This design was run with modified .lib files in place of the original ASAP7 PDK's. Gate delays, capacitances and power were changed (see the excerpt below), so these are not the results of the original ASAP7. The PDK's .lef, .gds and wire RC files are unchanged.

==> src/rtl/ps2_frame_rx.sv <==
// ps2_frame_rx: deglitched PS/2 device-to-host frame receiver with error strobes and timeout
module ps2_frame_rx #(
  parameter int FILTER_LEN     = 8,
  parameter int TIMEOUT_CYCLES = 5000
) (
  input  logic       clk,
  input  logic       rst_n,
  input  logic       kbd_clk,
  input  logic       kbd_data,
  output logic [7:0] dataout,
  output logic       data_valid,
  output logic       parity_err,
  output logic       frame_err,
  output logic       busy
);
  localparam int TW = $clog2(TIMEOUT_CYCLES + 1);
  typedef enum logic [1:0] {IDLE, DATA, PARITY, STOP} state_t;
  state_t          state;
  logic [1:0]      clk_sync, dat_sync;
  logic            filt_clk, filt_prev, par_bit;
  logic [7:0]      fcnt, shreg;
  logic [2:0]      bitcnt;
  logic [TW-1:0]   tcnt;
  logic            fall, bit_in, expired;
  assign fall    = filt_prev & ~filt_clk;
  assign bit_in  = dat_sync[1];
  assign expired = (state != IDLE) && !fall && (tcnt == TW'(TIMEOUT_CYCLES - 1));
  // two-flop synchronisers for the asynchronous pins
  always_ff @(posedge clk or negedge rst_n)
    if (!rst_n) begin
      clk_sync <= 2'b11;
      dat_sync <= 2'b11;
    end else begin
      clk_sync <= {clk_sync[0], kbd_clk};
      dat_sync <= {dat_sync[0], kbd_data};
    end
  // filtered clock only follows the synced pin after FILTER_LEN stable samples
  always_ff @(posedge clk or negedge rst_n)
    if (!rst_n) begin
      filt_clk  <= 1'b1;
      filt_prev <= 1'b1;
      fcnt      <= '0;
    end else begin
      filt_prev <= filt_clk;
      if (clk_sync[1] == filt_clk) fcnt <= '0;
      else if (fcnt == 8'(FILTER_LEN - 1)) begin
        filt_clk <= clk_sync[1];
        fcnt     <= '0;
      end else fcnt <= fcnt + 1'b1;
    end
  // frame state machine: shifts bits on each filtered falling edge, decides outcome at stop bit
  always_ff @(posedge clk or negedge rst_n)
    if (!rst_n) begin
      state      <= IDLE;
      shreg      <= '0;
      bitcnt     <= '0;
      tcnt       <= '0;
      par_bit    <= 1'b0;
      dataout    <= '0;
      data_valid <= 1'b0;
      parity_err <= 1'b0;
      frame_err  <= 1'b0;
      busy       <= 1'b0;
    end else begin
      data_valid <= 1'b0;
      parity_err <= 1'b0;
      frame_err  <= 1'b0;
      if (expired) begin
        state     <= IDLE;
        busy      <= 1'b0;
        shreg     <= '0;
        bitcnt    <= '0;
        tcnt      <= '0;
        frame_err <= 1'b1;
      end else begin
        tcnt <= (state == IDLE || fall) ? '0 : tcnt + 1'b1;
        if (fall)
          case (state)
            IDLE:
              if (!bit_in) begin
                state  <= DATA;
                busy   <= 1'b1;
                bitcnt <= '0;
              end
            DATA: begin
              shreg  <= {bit_in, shreg[7:1]};
              bitcnt <= bitcnt + 1'b1;
              if (bitcnt == 3'd7) state <= PARITY;
            end
            PARITY: begin
              par_bit <= bit_in;
              state   <= STOP;
            end
            default: begin
              state <= IDLE;
              busy  <= 1'b0;
              if (!bit_in) frame_err <= 1'b1;
              else if (^shreg ^ par_bit) begin
                dataout    <= shreg;
                data_valid <= 1'b1;
              end else parity_err <= 1'b1;
            end
          endcase
      end
    end
endmodule

==> config.mk <==
export PLATFORM = asap7
export DESIGN_NAME = ps2_frame_rx
export DESIGN_NICKNAME = d
export VERILOG_FILES = /design/src/rtl/ps2_frame_rx.sv
export SDC_FILE = /design/constraint.sdc
export NUM_CORES = 1
export LEC_CHECK = 0
export BUFFER_PORTS_ARGS = -buffer_cell BUFx4_ASAP7_75t_R
export CAP_MARGIN = 20
export CORE_UTILIZATION = 45
export CORNER = TC
export CTS_CLUSTER_DIAMETER = 50
export DETAILED_ROUTE_END_ITERATION = 12
export MAX_ROUTING_LAYER = M5
export PLACE_DENSITY_LB_ADDON = 0.3
export SLEW_MARGIN = 25
export SYNTH_ARGS = -nofsm -noshare
export SYNTH_HDL_FRONTEND = slang
export SYNTH_SLANG_ARGS = --single-unit
export TC_NLDM_LIB_FILES = /design/modified/asap7sc7p5t_AO_RVT_TT_nldm_211120.lib /design/modified/asap7sc7p5t_INVBUF_RVT_TT_nldm_220122.lib /design/modified/asap7sc7p5t_OA_RVT_TT_nldm_211120.lib /design/modified/asap7sc7p5t_SIMPLE_RVT_TT_nldm_211120.lib /design/modified/asap7sc7p5t_SEQ_RVT_TT_nldm_220123.lib
==> constraint.sdc <==
# times in ps, capacitances in fF
create_clock -name clk -period 346 [get_ports clk]
set_input_delay 103.8 -clock clk [delete_from_list [all_inputs] [get_ports clk]]
set_output_delay 103.8 -clock clk [all_outputs]
set_load 10 [all_outputs]
==> asap7_excerpts/config.mk <==
# Some lines of asap7/config.mk
# A value set with ?= is a default, which the design's own settings replace.
export DONT_USE_CELLS          = *x1p*_ASAP7* *xp*_ASAP7*
export DONT_USE_CELLS          += SDF* ICG*
export IO_PLACER_H             ?= M4
export IO_PLACER_V             ?= M5
export PLACE_DENSITY ?= 0.60
export MIN_ROUTING_LAYER       ?= M2
export MIN_CLK_ROUTING_LAYER   ?= M4
export MAX_ROUTING_LAYER       ?= M7
==> asap7_excerpts/tech.lef <==
# Some lines of asap7/lef/asap7_tech_1x_201209.lef
LAYER M2
  TYPE ROUTING ;
  DIRECTION HORIZONTAL ;
  WIDTH 0.018 ;
  PITCH 0.045 0.036 ;
END M2
LAYER M3
  TYPE ROUTING ;
  DIRECTION VERTICAL ;
  PITCH 0.036 ;
  WIDTH 0.018 ;
END M3
LAYER M4
  TYPE ROUTING ;
  DIRECTION HORIZONTAL ;
  PITCH 0.048 ;
  WIDTH 0.024 ;
END M4
LAYER M5
  TYPE ROUTING ;
  DIRECTION VERTICAL ;
  PITCH 0.048 ;
  WIDTH 0.024 ;
END M5
LAYER M6
  TYPE ROUTING ;
  DIRECTION HORIZONTAL ;
  PITCH 0.064 ;
  WIDTH 0.032 ;
END M6
LAYER M7
  TYPE ROUTING ;
  DIRECTION VERTICAL ;
  PITCH 0.064 ;
  WIDTH 0.032 ;
  TYPE ROUTING ;
  DIRECTION VERTICAL ;
END M7
# Some lines of asap7/lef/asap7sc7p5t_28_R_1x_220121a.lef
SITE asap7sc7p5t
  CLASS CORE ;
  SIZE 0.054 BY 0.270 ;
END asap7sc7p5t
==> asap7_excerpts/setRC.tcl <==
# Some lines of asap7/setRC.tcl
# Resistance in kohm and capacitance in fF, per um of wire. Final timing uses extracted values instead.
set_layer_rc -layer M2 -resistance 4.62311E-02 -capacitance 1.84542E-01
set_layer_rc -layer M3 -resistance 3.63251E-02 -capacitance 1.53955E-01
set_layer_rc -layer M4 -resistance 2.03083E-02 -capacitance 1.89434E-01
set_layer_rc -layer M5 -resistance 1.93005E-02 -capacitance 1.71593E-01
set_layer_rc -layer M6 -resistance 1.18619E-02 -capacitance 1.76146E-01
set_layer_rc -layer M7 -resistance 1.25311E-02 -capacitance 1.47030E-01
set_wire_rc -signal -resistance 3.23151E-02 -capacitance 1.73323E-01
set_wire_rc -clock -resistance 5.13971E-02 -capacitance 1.44549E-01
==> asap7_excerpts/modified/cells.lib <==
/* Modified .lib (not the original ASAP7 values) */
/* An excerpt, not the whole library; the values are the modified ones that the flow read. Cells:
   for some kinds of gate, the type with the most total area after synthesis. Some cells of the
   worst setup path after layout are included. Delay tables are given for some arcs of that path,
   cut to the rows and columns near its slews and loads. Where several tables fit an arc's edges,
   the slowest sets its delay; tables that set no delay on this path are left out. Further tables
   are examples, with their first few index points only. Units and nominal conditions, the same in
   each file, are given once. Everything else is left out. */
/* /design/modified/asap7sc7p5t_AO_RVT_TT_nldm_211120.lib (modified) */
library (asap7sc7p5t_AO_RVT_TT_nldm_211120) {
  delay_model : table_lookup;
  capacitive_load_unit (1,ff);
  leakage_power_unit : "1pW";
  time_unit : "1ps";
  voltage_unit : "1V";
  input_threshold_pct_fall : 50;
  input_threshold_pct_rise : 50;
  nom_voltage : 0.7;
  output_threshold_pct_fall : 50;
  output_threshold_pct_rise : 50;
  slew_lower_threshold_pct_fall : 10;
  slew_lower_threshold_pct_rise : 10;
  slew_upper_threshold_pct_fall : 90;
  slew_upper_threshold_pct_rise : 90;
  lu_table_template (delay_template_7x7_x1) {
    variable_1 : input_net_transition;
    variable_2 : total_output_net_capacitance;
  }
  cell (AOI21x1_ASAP7_75t_R) {
    area : 0.11664;
    leakage_power () {
      value : 118.072;
    }
    pin (Y) {
      direction : output;
      function : "(!A1 * !B) + (!A2 * !B)";
      timing () {
        related_pin : "A1";
        timing_sense : negative_unate;
        timing_type : combinational;
        cell_rise (delay_template_7x7_x1) {
          index_1 ("5, 10");
          index_2 ("0.36, 0.72");
          values ( \
            "9.12863, 10.8358", \
            "10.522, 12.213" \
          );
        }
      }
    }
    pin (A1) {
      direction : input;
      capacitance : 1.40178;
      rise_capacitance : 1.38453;
      fall_capacitance : 1.40178;
    }
    pin (A2) {
      direction : input;
      capacitance : 1.21374;
      rise_capacitance : 1.21374;
      fall_capacitance : 1.21271;
    }
    pin (B) {
      direction : input;
      capacitance : 1.42931;
      rise_capacitance : 1.42931;
      fall_capacitance : 1.42682;
    }
  }
}
/* /design/modified/asap7sc7p5t_INVBUF_RVT_TT_nldm_220122.lib (modified) */
library (asap7sc7p5t_INVBUF_RVT_TT_nldm_211120) {
  lu_table_template (delay_template_7x7_x1) {
    variable_1 : input_net_transition;
    variable_2 : total_output_net_capacitance;
  }
  cell (BUFx2_ASAP7_75t_R) {
    area : 0.0729;
    leakage_power () {
      value : 204.639;
    }
    pin (Y) {
      direction : output;
      function : "A";
      timing () {
        related_pin : "A";
        timing_sense : positive_unate;
        timing_type : combinational;
        cell_rise (delay_template_7x7_x1) {
          index_1 ("5, 10");
          index_2 ("1.44, 2.88, 5.76");
          values ( \
            "12.6829, 15.1661, 19.6407", \
            "14.0143, 16.4452, 21.0019" \
          );
        }
      }
    }
    pin (A) {
      direction : input;
      capacitance : 0.619764;
      rise_capacitance : 0.619764;
      fall_capacitance : 0.619707;
    }
  }
  cell (INVx1_ASAP7_75t_R) {
    area : 0.04374;
    leakage_power () {
      value : 46.0429;
    }
    pin (Y) {
      direction : output;
      function : "!A";
      timing () {
        related_pin : "A";
        timing_sense : negative_unate;
        timing_type : combinational;
        cell_rise (delay_template_7x7_x1) {
          index_1 ("5, 10");
          index_2 ("0.72, 1.44");
          values ( \
            "5.24943, 7.47935", \
            "6.61151, 8.82808" \
          );
        }
      }
    }
    pin (A) {
      direction : input;
      capacitance : 0.632327;
      rise_capacitance : 0.632327;
      fall_capacitance : 0.63204;
    }
  }
}
/* /design/modified/asap7sc7p5t_OA_RVT_TT_nldm_211120.lib (modified) */
library (asap7sc7p5t_OA_RVT_TT_nldm_211120) {
  lu_table_template (delay_template_7x7_x1) {
    variable_1 : input_net_transition;
    variable_2 : total_output_net_capacitance;
  }
  cell (OA211x2_ASAP7_75t_R) {
    area : 0.11664;
    leakage_power () {
      value : 244.007;
    }
    pin (Y) {
      direction : output;
      function : "(A1 * B * C) + (A2 * B * C)";
      timing () {
        related_pin : "A1";
        timing_sense : positive_unate;
        timing_type : combinational;
        cell_rise (delay_template_7x7_x1) {
          index_1 ("5, 10");
          index_2 ("1.44, 2.88, 5.76");
          values ( \
            "29.1751, 33.8182, 41.5703", \
            "30.7377, 35.3866, 43.1295" \
          );
        }
      }
    }
    pin (A1) {
      direction : input;
      capacitance : 0.649162;
      rise_capacitance : 0.642554;
      fall_capacitance : 0.649162;
    }
    pin (A2) {
      direction : input;
      capacitance : 0.687488;
      rise_capacitance : 0.687146;
      fall_capacitance : 0.687488;
    }
    pin (B) {
      direction : input;
      capacitance : 0.52377;
      rise_capacitance : 0.52377;
      fall_capacitance : 0.51544;
    }
    pin (C) {
      direction : input;
      capacitance : 0.537924;
      rise_capacitance : 0.537924;
      fall_capacitance : 0.526488;
    }
  }
}
/* /design/modified/asap7sc7p5t_SIMPLE_RVT_TT_nldm_211120.lib (modified) */
library (asap7sc7p5t_SIMPLE_RVT_TT_nldm_211120) {
  lu_table_template (delay_template_7x7_x1) {
    variable_1 : input_net_transition;
    variable_2 : total_output_net_capacitance;
  }
  power_lut_template (power_template_7x7_x1) {
    variable_1 : input_transition_time;
    variable_2 : total_output_net_capacitance;
  }
  cell (AND2x4_ASAP7_75t_R) {
    area : 0.1458;
    pin (Y) {
      direction : output;
      function : "(A * B)";
      timing () {
        related_pin : "B";
        timing_sense : positive_unate;
        timing_type : combinational;
        cell_rise (delay_template_7x7_x1) {
          index_1 ("5, 10, 20");
          index_2 ("2.88, 5.76");
          values ( \
            "15.6875, 18.7053", \
            "16.9503, 19.9576", \
            "19.6368, 22.6365" \
          );
        }
      }
    }
    pin (A) {
      direction : input;
      capacitance : 1.03305;
      rise_capacitance : 1.03305;
      fall_capacitance : 1.01014;
    }
    pin (B) {
      direction : input;
      capacitance : 0.996281;
      rise_capacitance : 0.995305;
      fall_capacitance : 0.996281;
    }
  }
  cell (AND3x1_ASAP7_75t_R) {
    area : 0.08748;
    leakage_power () {
      value : 89.6764;
    }
    pin (Y) {
      direction : output;
      function : "(A * B * C)";
      internal_power () {
        related_pin : "C";
        rise_power (power_template_7x7_x1) {
          index_1 ("5, 10, 20");
          index_2 ("0.72, 1.44, 2.88");
          values ( \
            "0.156724, 0.163561, 0.170909", \
            "0.15157, 0.158094, 0.165486", \
            "0.143973, 0.149891, 0.153563" \
          );
        }
      }
    }
    pin (A) {
      direction : input;
      capacitance : 0.595653;
      rise_capacitance : 0.594993;
      fall_capacitance : 0.595653;
    }
    pin (B) {
      direction : input;
      capacitance : 0.558545;
      rise_capacitance : 0.558545;
      fall_capacitance : 0.546512;
    }
    pin (C) {
      direction : input;
      capacitance : 0.557813;
      rise_capacitance : 0.557813;
      fall_capacitance : 0.54467;
    }
  }
  cell (NAND2x1_ASAP7_75t_R) {
    area : 0.08748;
    leakage_power () {
      value : 98.5343;
    }
    pin (Y) {
      direction : output;
      function : "(!A) + (!B)";
      timing () {
        related_pin : "A";
        timing_sense : negative_unate;
        timing_type : combinational;
        cell_rise (delay_template_7x7_x1) {
          index_1 ("5, 10");
          index_2 ("0.72, 1.44, 2.88");
          values ( \
            "7.57528, 9.73915, 13.9596", \
            "8.82752, 11.0624, 15.2688" \
          );
        }
      }
      internal_power () {
        related_pin : "B";
        rise_power (power_template_7x7_x1) {
          index_1 ("5, 10, 20");
          index_2 ("0.72, 1.44, 2.88");
          values ( \
            "0.323805, 0.336685, 0.347118", \
            "0.311066, 0.321158, 0.332831", \
            "0.298464, 0.306143, 0.317774" \
          );
        }
      }
    }
    pin (A) {
      direction : input;
      capacitance : 1.17832;
      rise_capacitance : 1.17832;
      fall_capacitance : 1.13523;
    }
    pin (B) {
      direction : input;
      capacitance : 1.17849;
      rise_capacitance : 1.17672;
      fall_capacitance : 1.17849;
    }
  }
  cell (NOR2x1_ASAP7_75t_R) {
    area : 0.08748;
    leakage_power () {
      value : 81.2422;
    }
    pin (Y) {
      direction : output;
      function : "(!A * !B)";
      timing () {
        related_pin : "A";
        timing_sense : negative_unate;
        timing_type : combinational;
        cell_rise (delay_template_7x7_x1) {
          index_1 ("5, 10");
          index_2 ("0.72, 1.44, 2.88");
          values ( \
            "10.4457, 13.6034, 19.8241", \
            "12.138, 15.3206, 21.5736" \
          );
        }
      }
    }
    pin (A) {
      direction : input;
      capacitance : 1.22166;
      rise_capacitance : 1.17577;
      fall_capacitance : 1.22166;
    }
    pin (B) {
      direction : input;
      capacitance : 1.24096;
      rise_capacitance : 1.24096;
      fall_capacitance : 1.23795;
    }
  }
  cell (OR2x2_ASAP7_75t_R) {
    area : 0.08748;
    pin (Y) {
      direction : output;
      function : "(A) + (B)";
      timing () {
        related_pin : "B";
        timing_sense : positive_unate;
        timing_type : combinational;
        cell_fall (delay_template_7x7_x1) {
          index_1 ("10, 20, 40");
          index_2 ("1.44, 2.88, 5.76");
          values ( \
            "25.0626, 28.6234, 34.5456", \
            "28.4146, 31.9759, 37.9031", \
            "34.5967, 38.2116, 44.1689" \
          );
        }
      }
    }
    pin (A) {
      direction : input;
      capacitance : 0.663799;
      rise_capacitance : 0.64905;
      fall_capacitance : 0.663799;
    }
    pin (B) {
      direction : input;
      capacitance : 0.682201;
      rise_capacitance : 0.682201;
      fall_capacitance : 0.680622;
    }
  }
  cell (OR3x1_ASAP7_75t_R) {
    area : 0.08748;
    leakage_power () {
      value : 81.9928;
    }
    pin (Y) {
      direction : output;
      function : "(A) + (B) + (C)";
    }
    pin (A) {
      direction : input;
      capacitance : 0.774877;
      rise_capacitance : 0.774877;
      fall_capacitance : 0.77213;
    }
    pin (B) {
      direction : input;
      capacitance : 0.724511;
      rise_capacitance : 0.709683;
      fall_capacitance : 0.724511;
    }
    pin (C) {
      direction : input;
      capacitance : 0.724886;
      rise_capacitance : 0.708675;
      fall_capacitance : 0.724886;
    }
  }
  cell (OR5x1_ASAP7_75t_R) {
    area : 0.11664;
    pin (Y) {
      direction : output;
      function : "(A) + (B) + (C) + (D) + (E)";
      timing () {
        related_pin : "A";
        timing_sense : positive_unate;
        timing_type : combinational;
        cell_fall (delay_template_7x7_x1) {
          index_1 ("20, 40");
          index_2 ("1.44, 2.88");
          values ( \
            "45.9778, 53.528", \
            "51.4152, 58.9404" \
          );
        }
      }
    }
    pin (A) {
      direction : input;
      capacitance : 0.676826;
      rise_capacitance : 0.676826;
      fall_capacitance : 0.675039;
    }
    pin (B) {
      direction : input;
      capacitance : 0.615264;
      rise_capacitance : 0.600184;
      fall_capacitance : 0.615264;
    }
    pin (C) {
      direction : input;
      capacitance : 0.613088;
      rise_capacitance : 0.597576;
      fall_capacitance : 0.613088;
    }
    pin (D) {
      direction : input;
      capacitance : 0.613913;
      rise_capacitance : 0.598724;
      fall_capacitance : 0.613913;
    }
    pin (E) {
      direction : input;
      capacitance : 0.662787;
      rise_capacitance : 0.646497;
      fall_capacitance : 0.662787;
    }
  }
  cell (TIEHIx1_ASAP7_75t_R) {
    area : 0.04374;
    leakage_power () {
      value : 1.54323;
    }
    pin (H) {
      direction : output;
      function : "1";
    }
  }
  cell (XOR2x2_ASAP7_75t_R) {
    area : 0.16038;
    leakage_power () {
      value : 224.937;
    }
    pin (Y) {
      direction : output;
      function : "(A * !B) + (!A * B)";
      timing () {
        related_pin : "B";
        timing_sense : negative_unate;
        timing_type : combinational;
        when : "A";
        cell_rise (delay_template_7x7_x1) {
          index_1 ("10, 20, 40");
          index_2 ("1.44, 2.88, 5.76");
          values ( \
            "22.9642, 25.5039, 29.8521", \
            "25.2854, 27.8248, 32.1859", \
            "29.2225, 31.806, 36.1643" \
          );
        }
      }
    }
    pin (A) {
      direction : input;
      capacitance : 0.939254;
      rise_capacitance : 0.85593;
      fall_capacitance : 0.939254;
    }
    pin (B) {
      direction : input;
      capacitance : 0.991472;
      rise_capacitance : 0.991472;
      fall_capacitance : 0.983624;
    }
  }
}
/* /design/modified/asap7sc7p5t_SEQ_RVT_TT_nldm_220123.lib (modified) */
library (asap7sc7p5t_SEQ_RVT_TT_nldm_220123) {
  lu_table_template (delay_template_7x7) {
    variable_1 : input_net_transition;
    variable_2 : total_output_net_capacitance;
  }
  power_lut_template (passive_power_template_7x1) {
    variable_1 : input_transition_time;
  }
  cell (DFFASRHQNx1_ASAP7_75t_R) {
    area : 0.37908;
    leakage_power () {
      value : 357.808;
    }
    pin (QN) {
      direction : output;
      function : "IQN";
      timing () {
        related_pin : "CLK";
        timing_sense : non_unate;
        timing_type : rising_edge;
        cell_fall (delay_template_7x7) {
          index_1 ("20, 40");
          index_2 ("2.88, 5.76");
          values ( \
            "83.1521, 98.5984", \
            "89.67, 105.121" \
          );
        }
      }
    }
    pin (CLK) {
      direction : input;
      capacitance : 0.541592;
      rise_capacitance : 0.541592;
      fall_capacitance : 0.539482;
      internal_power () {
        when : "(!D * !RESETN * !SETN * !QN)";
        rise_power (passive_power_template_7x1) {
          index_1 ("5, 10, 20");
          values ( \
            "0.448584, 0.443701, 0.435503" \
          );
        }
      }
    }
    pin (D) {
      direction : input;
      capacitance : 0.657164;
      rise_capacitance : 0.657164;
      fall_capacitance : 0.653743;
    }
    pin (RESETN) {
      direction : input;
      capacitance : 0.865554;
      rise_capacitance : 0.865554;
      fall_capacitance : 0.862669;
    }
    pin (SETN) {
      direction : input;
      capacitance : 1.26296;
      rise_capacitance : 1.26037;
      fall_capacitance : 1.26296;
    }
    ff (IQN,IQNN) {
      clear : "!SETN";
      clocked_on : "CLK";
      next_state : "!D";
      preset : "!RESETN";
    }
  }
}
# results with the modified .lib
=== Word level (Yosys, flattened, before mapping) ===
Cells that the tools add are included.

* Register bits: 53
* Input bits: 4

* Muxes and demuxes: 34
* Add/subtract/negate cells: 3
* Reduce and logical (&&, ||, !) cells: 19
* Bitwise operators: 6
* Eq/ne operators: 9

{| class="wikitable"
|+ Operators with widths
! operator !! count
|-
| 2-to-1 mux 8 bit || 5
|-
| 2-to-1 mux 13 bit || 2
|-
| 2-to-1 mux 1 bit || 17
|-
| adder 13 x 1 -> 13 bit (second input constant) || 1
|-
| == test 13 bit (second input constant) || 1
|-
| AND reduction 3 bit || 4
|-
| 2-to-1 mux 3 bit || 3
|-
| adder 8 x 1 -> 8 bit (second input constant) || 1
|-
| == test 8 x 3 -> 1 bit (second input constant) || 1
|-
| 2-to-1 mux 2 bit || 4
|-
| XOR reduction 8 bit || 1
|-
| != test 3 bit (second input constant) || 2
|-
| one-hot mux 2 bit (3 select lines) || 1
|-
| one-hot mux 3 bit (2 select lines) || 1
|-
| nonzero test 2 bit || 3
|-
| AND reduction 5 bit || 1
|-
| NOT 1 bit || 4
|-
| AND reduction 2 bit || 2
|-
| adder 3 x 1 -> 3 bit (second input constant) || 1
|-
| == test 3 bit (second input constant) || 1
|-
| nonzero test 3 bit || 1
|-
| OR reduction 3 bit || 1
|-
| == test 2 x 1 -> 1 bit (second input constant) || 1
|-
| == test 2 bit (second input constant) || 1
|-
| 10 further kinds || 11
|}

=== Depth between registers and ports, before layout ===
* Word-level depth: 7
* Depth in mapped cells: 9

=== Least setup slack after synthesis ===
Ideal clock, no wire load.

* Kind: register to register
* From: register tcnt[0]
* To: register tcnt[12]
* Stages on the path, launching flop included: 7
* Path slack: -7.9 ps
* Arrival: 332.8 ps
* Period minus slack after synthesis: 353.9 ps
* Data required time: 324.9 ps
* Setup time: 21.1 ps
* Path through: DFFASRHQNx1 OR5x1 OR5x1 OR3x1 OR2x2 XOR2x2 AND2x4

* Word-level cells in the longest chain between the ends: 3
* Elaborated cells between the ends (all ways): 5
* Those cells by class: add/sub: 1; eq/ne: 1; mux: 2; reduce/logical: 1

{| class="wikitable"
|+ Ends and longest elaborated chain
! element !! RTL line !! RTL
|-
| start: declaration || 23 || <nowiki>logic [TW-1:0] tcnt;</nowiki>
|-
| start signal: assignment || 76 || <nowiki>tcnt <= (state == IDLE || fall) ? '0 : tcnt + 1'b1;</nowiki>
|-
| adder 13 x 1 -> 13 bit or == test 13 bit (tied branches) || 76, 27 ||
|-
| 2-to-1 mux 13 bit or logical AND 1 bit (tied branches) || 76, 27 ||
|-
| 2-to-1 mux 13 bit * || 68 || <nowiki>if (expired) begin</nowiki>
|}

Every way passes the cells marked *; elsewhere a longest branch is shown, timed or not.
A chain may end at the register's enable or synchronous reset.

=== Final worst setup path ===
* From: register tcnt[2]
* To: register tcnt[12]

Same word-level chain as after synthesis.

=== Use of the excerpt's cells after synthesis ===
{| class="wikitable"
|+ Cells by type
! library cell !! count !! total area (µm²)
|-
| DFFASRHQNx1 || 53 || 20.091
|-
| AND3x1 || 24 || 2.100
|-
| NAND2x1 || 23 || 2.012
|-
| INVx1 || 30 || 1.312
|-
| XOR2x2 || 8 || 1.283
|-
| AOI21x1 || 10 || 1.166
|-
| OA211x2 || 10 || 1.166
|-
| OR3x1 || 9 || 0.787
|-
| NOR2x1 || 7 || 0.612
|-
| OR2x2 || 6 || 0.525
|-
| BUFx2 || 4 || 0.292
|-
| OR5x1 || 2 || 0.233
|-
| AND2x4 || 1 || 0.146
|-
| TIEHIx1 || 1 || 0.044
|-
| types not in the excerpt (11) || 44 || 5.001
|-
| all cells || 232 || 36.771
|}

=== Slew, load and delay along the final worst setup path ===
Extracted parasitics: loads include the wires, and delays are computed at the effective capacitance, not at the whole load.

* Kind: register to register
* Clock arrival at the launching flip-flop: 44.5 ps

{| class="wikitable"
|+ Arcs
! library cell !! pins !! edges !! wire delay to the input (ps) !! input slew (ps) !! fanout !! load (fF) !! cell delay (ps)
|-
| DFFASRHQNx1 || CLK to QN || rise to fall || 0.0 || 37.5 || 3 || 3.31 || 91.0
|-
| OR5x1 || D to Y || fall to fall || 0.1 || 47.8 || 2 || 1.52 || 59.7
|-
| OR5x1 || A to Y || fall to fall || 0.1 || 23.3 || 2 || 1.61 || 47.7
|-
| OR3x1 || C to Y || fall to fall || 0.1 || 24.5 || 3 || 2.63 || 42.0
|-
| OR2x2 || B to Y || fall to fall || 0.2 || 27.2 || 2 || 1.68 || 31.2
|-
| XOR2x2 || B to Y || fall to rise || 0.1 || 13.2 || 1 || 1.15 || 23.2
|-
| AND2x4 || B to Y || rise to rise || 0.1 || 7.9 || 1 || 0.73 || 14.2
|}

* Arrival: 354.3 ps
* Data required time: 374.5 ps
* Path slack: 20.2 ps

# results with the modified .lib
==> metrics.md <==
| Metric | Value |
|---|---|
| Status | `finished, final reports clean` |
| CP required | `approximately 370 ps` |
| Fraction of layout cells with a size suffix above 1 | `0.268` |
| Slew margin rel. | `0.580` |
| Setup-failing EPs final | `0` |
| Postcts setup bufs | `0` |
| Wirelength per Cell | `1.41 um` |
| Register area share after synthesis | `0.546` |
| Initial DRC Count | `a little over 50` |
| CTS sink count | `53` |
| CTS tree | `built` |
| Worst hold path type | `in -> async` |
| Slew Viols, Final | `0` |
| Syn Inst Count | `about 230` |
| Starting Density | `0.460` |
| Arr. time, crit path | `354 ps` |
| Worst skew pair latency | `between 40 and 50 ps` |
| Syn_area_per_cell | `0.158 um^2` |
| Syn-to-layout area delta | `18.2%` |
| GRT Residual Overflow | `0` |
| Fmax | `3070 MHz` |
| RSZ-0062 raised after global routing | `no` |
| Final #Nets | `~310` |
| Via-to-Cell Ratio | `approximately 5.9` |
| Core Util, Final | `0.544` |
| Max-cap violation count | `0` |
| Setup TNS | `0 ps` |
| Root Buffer | `BUFx2` |
| Hold-fix buffers at CTS | `0` |
| Pre-Repair DR Iteration Count | `3` |
| Detail Placement HPWL | `between 300 and 400 um` |
| Post-route insts no fill | `376` |
| Vias in the first global route | `2,119` |
| Antenna diodes | `0` |
| Clock transition at path regs | `40 ps` |
| Die area | `122 um^2` |
| Final WL | `531 um` |
| Count of cell types in the netlist | `25` |
| Cell Area, Synth | `about 37 um^2` |
| I/O pin cnt | `16` |
| Post-synthesis register bit count | `53` |
| First-pass GRT wire length | `937 um` |
| Period utilisation layout | `0.942` |
| Setup CP Type | `reg -> reg` |
| Design area | `43.5 um^2` |
| Max Buffers Root-to-Sink | `2` |
| Final hold vios | `0` |
| Worst-path maximum fanout | `3` |
| Core ar. | `about 80 um^2` |
| Ys Warns | `1` |
| Layout Skew | `6.05 ps` |
| Yosys top cell area share | `0.546` |
| Peak supply drop | `6770 uV` |
| Routability cong. | `0.570` |
| Via count | `2,215` |
| Num CTS Buffers | `5` |
| Final min period | `roughly 330 ps` |
| Antenna Nets Post-Route | `0` |
| DR DRC count | `0` |
| Tot GR Track Use | `0.0753` |
| Row cnt | `33` |
| Setup crit end kind | `register` |
| Slew of the pin with the lowest slew margin | `roughly 130 ps` |
| Post-placement cell count | `between 300 and 400` |
| Die height | `11.0 um` |
| P_leak | `between 30 and 40 nW` |
| H-tree level count | `2` |
| Post_cts resized | `0` |
| Power Density | `18,000 mW/mm^2` |
| DIE WIDTH | `11.0 um` |
| Launching element type of the critical path | `register` |
| PortBufs | `15` |
| Dominant cell type by area after synthesis | `DFFASRHQNx1` |
| Synth top area cells | `DFFASRHQNx1 (55%), AND3x1 (5.7%), NAND2x1 (5.5%)` |
| Largest net degree at the start of global routing | `54` |
| Cell Area, Placed | `42.8 um^2` |
==> critical path, cell delays in order, from the launching register on <==
cell,delay (ps)
DFFASRHQNx1,91
OR5x1,60
OR5x1,48
OR3x1,42
OR2x2,31
XOR2x2,23
AND2x4,14
==> layer usage <==
metal  vias up  GRT usage  wire length, um
M3          89      0.121              283
M6           0          -                0
M5           0     0.0167               11
M4          11     0.0145               30
M7           -          -                0
M2        1249      0.129              206
M1         866          -                -
==> layout make-up <==
cell class / instances / area (um^2)
Clock inverter: 1 / 0.0875
Tie cell: 53 / 2.32
Tap cell: 66 / 1.92
Inverter: 30 / 1.31
Multi-Input combinational cell: 143 / 14.9
Fill cell: 413 / 36.4
Timing Repair Buffer: 23 / 2.23
Clock buffer: 7 / 0.554
Sequential cell: 53 / 20.1
==> placed cells by master (no fill, tap or decap), types with 9 or more instances in the layout <==
| cell | netlist | final |
|---|---|---|
| AND2x2 | 10 | 10 |
| BUFx4 | 0 | 15 |
| AOI21x1 | 10 | 10 |
| INVx1 | 30 | 30 |
| NAND2x1 | 23 | 23 |
| OR3x1 | 9 | 9 |
| OA211x2 | 10 | 10 |
| AND3x1 | 24 | 24 |
| TIEHIx1 | 1 | 53 |
| DFFASRHQNx1 | 53 | 53 |
==> flip-flops by register name, indices dropped and copies added, names as in the netlist <==
register    cells
dataout         8
busy            1
bitcnt          3
fcnt            8
dat_sync        2
par_bit         1
frame_err       1
filt_clk        1
parity_err      1
data_valid      1
tcnt           13
state           2
filt_prev       1
shreg           8
clk_sync        2
==> where the power goes <==
group / total [mW] / internal [mW] / switching [mW] / leakage (nW)
Clock: 0.104 / 0.0412 / 0.0630 / 0.911
Combinational: 0.327 / 0.176 / 0.151 / 24.4
Sequential: 0.351 / 0.310 / 0.0413 / 10.4
==> cell families (layout without fill, tap and decap cells) <==
group	Yosys count	count (layout)	share of synthesized area
and+or+nand+nor	87	87	0.213
DFF	53	53	0.546
AOI/OAI and AO/OA	41	41	0.128
buffers and inverters	35	61	0.0460
xor gates and xnor gates	15	15	0.0654
other	1	53	0.00119
==> synthesized netlist by cell type <==
cell,n
DFFASRHQNx1,53
INVx1,30
AND3x1,24
NAND2x1,23
AND2x2,10
AOI21x1,10
OA211x2,10
OR3x1,9
OA21x2,8
XOR2x2,8
NOR2x1,7
OAI21x1,7
XNOR2x2,7
OR2x2,6
AND4x1,4
BUFx2,4
AO21x1,2
OA22x2,2
OR5x1,2
AND2x4,1
AND5x1,1
AO221x1,1
BUFx3,1
OAI22x1,1
TIEHIx1,1
==> final timing paths <==
check / start / endpoint / slack (ps) / depth (start not counted)
min in group clk: clk_sync[0] / clk_sync[1] / 49 / 1
worst min register to register: clk_sync[0] / clk_sync[1] / 49 / 1
worst max-delay path: tcnt[2] / tcnt[12] / 20 / 6
max in group asynchronous: rst_n / dat_sync[0] / 207 / 1
worst max register to register: tcnt[2] / tcnt[12] / 20 / 6
worst min-delay path: rst_n / bitcnt[1] / 49 / 1
==> metrics by stage <==
stage	worst slack, ps	total power, mW	hold WS (ps)
2_1_floorplan	2.09	0.644	51.0
3_3_place_gp	32.5	0.684	51.5
6_report	20.2	0.782	48.7
4_1_cts	20.3	0.785	49.3
5_1_grt	12.6	0.805	47.0
3_5_place_dp	28.5	0.687	52.3
Note: power is estimated with default switching activity, not from simulation.
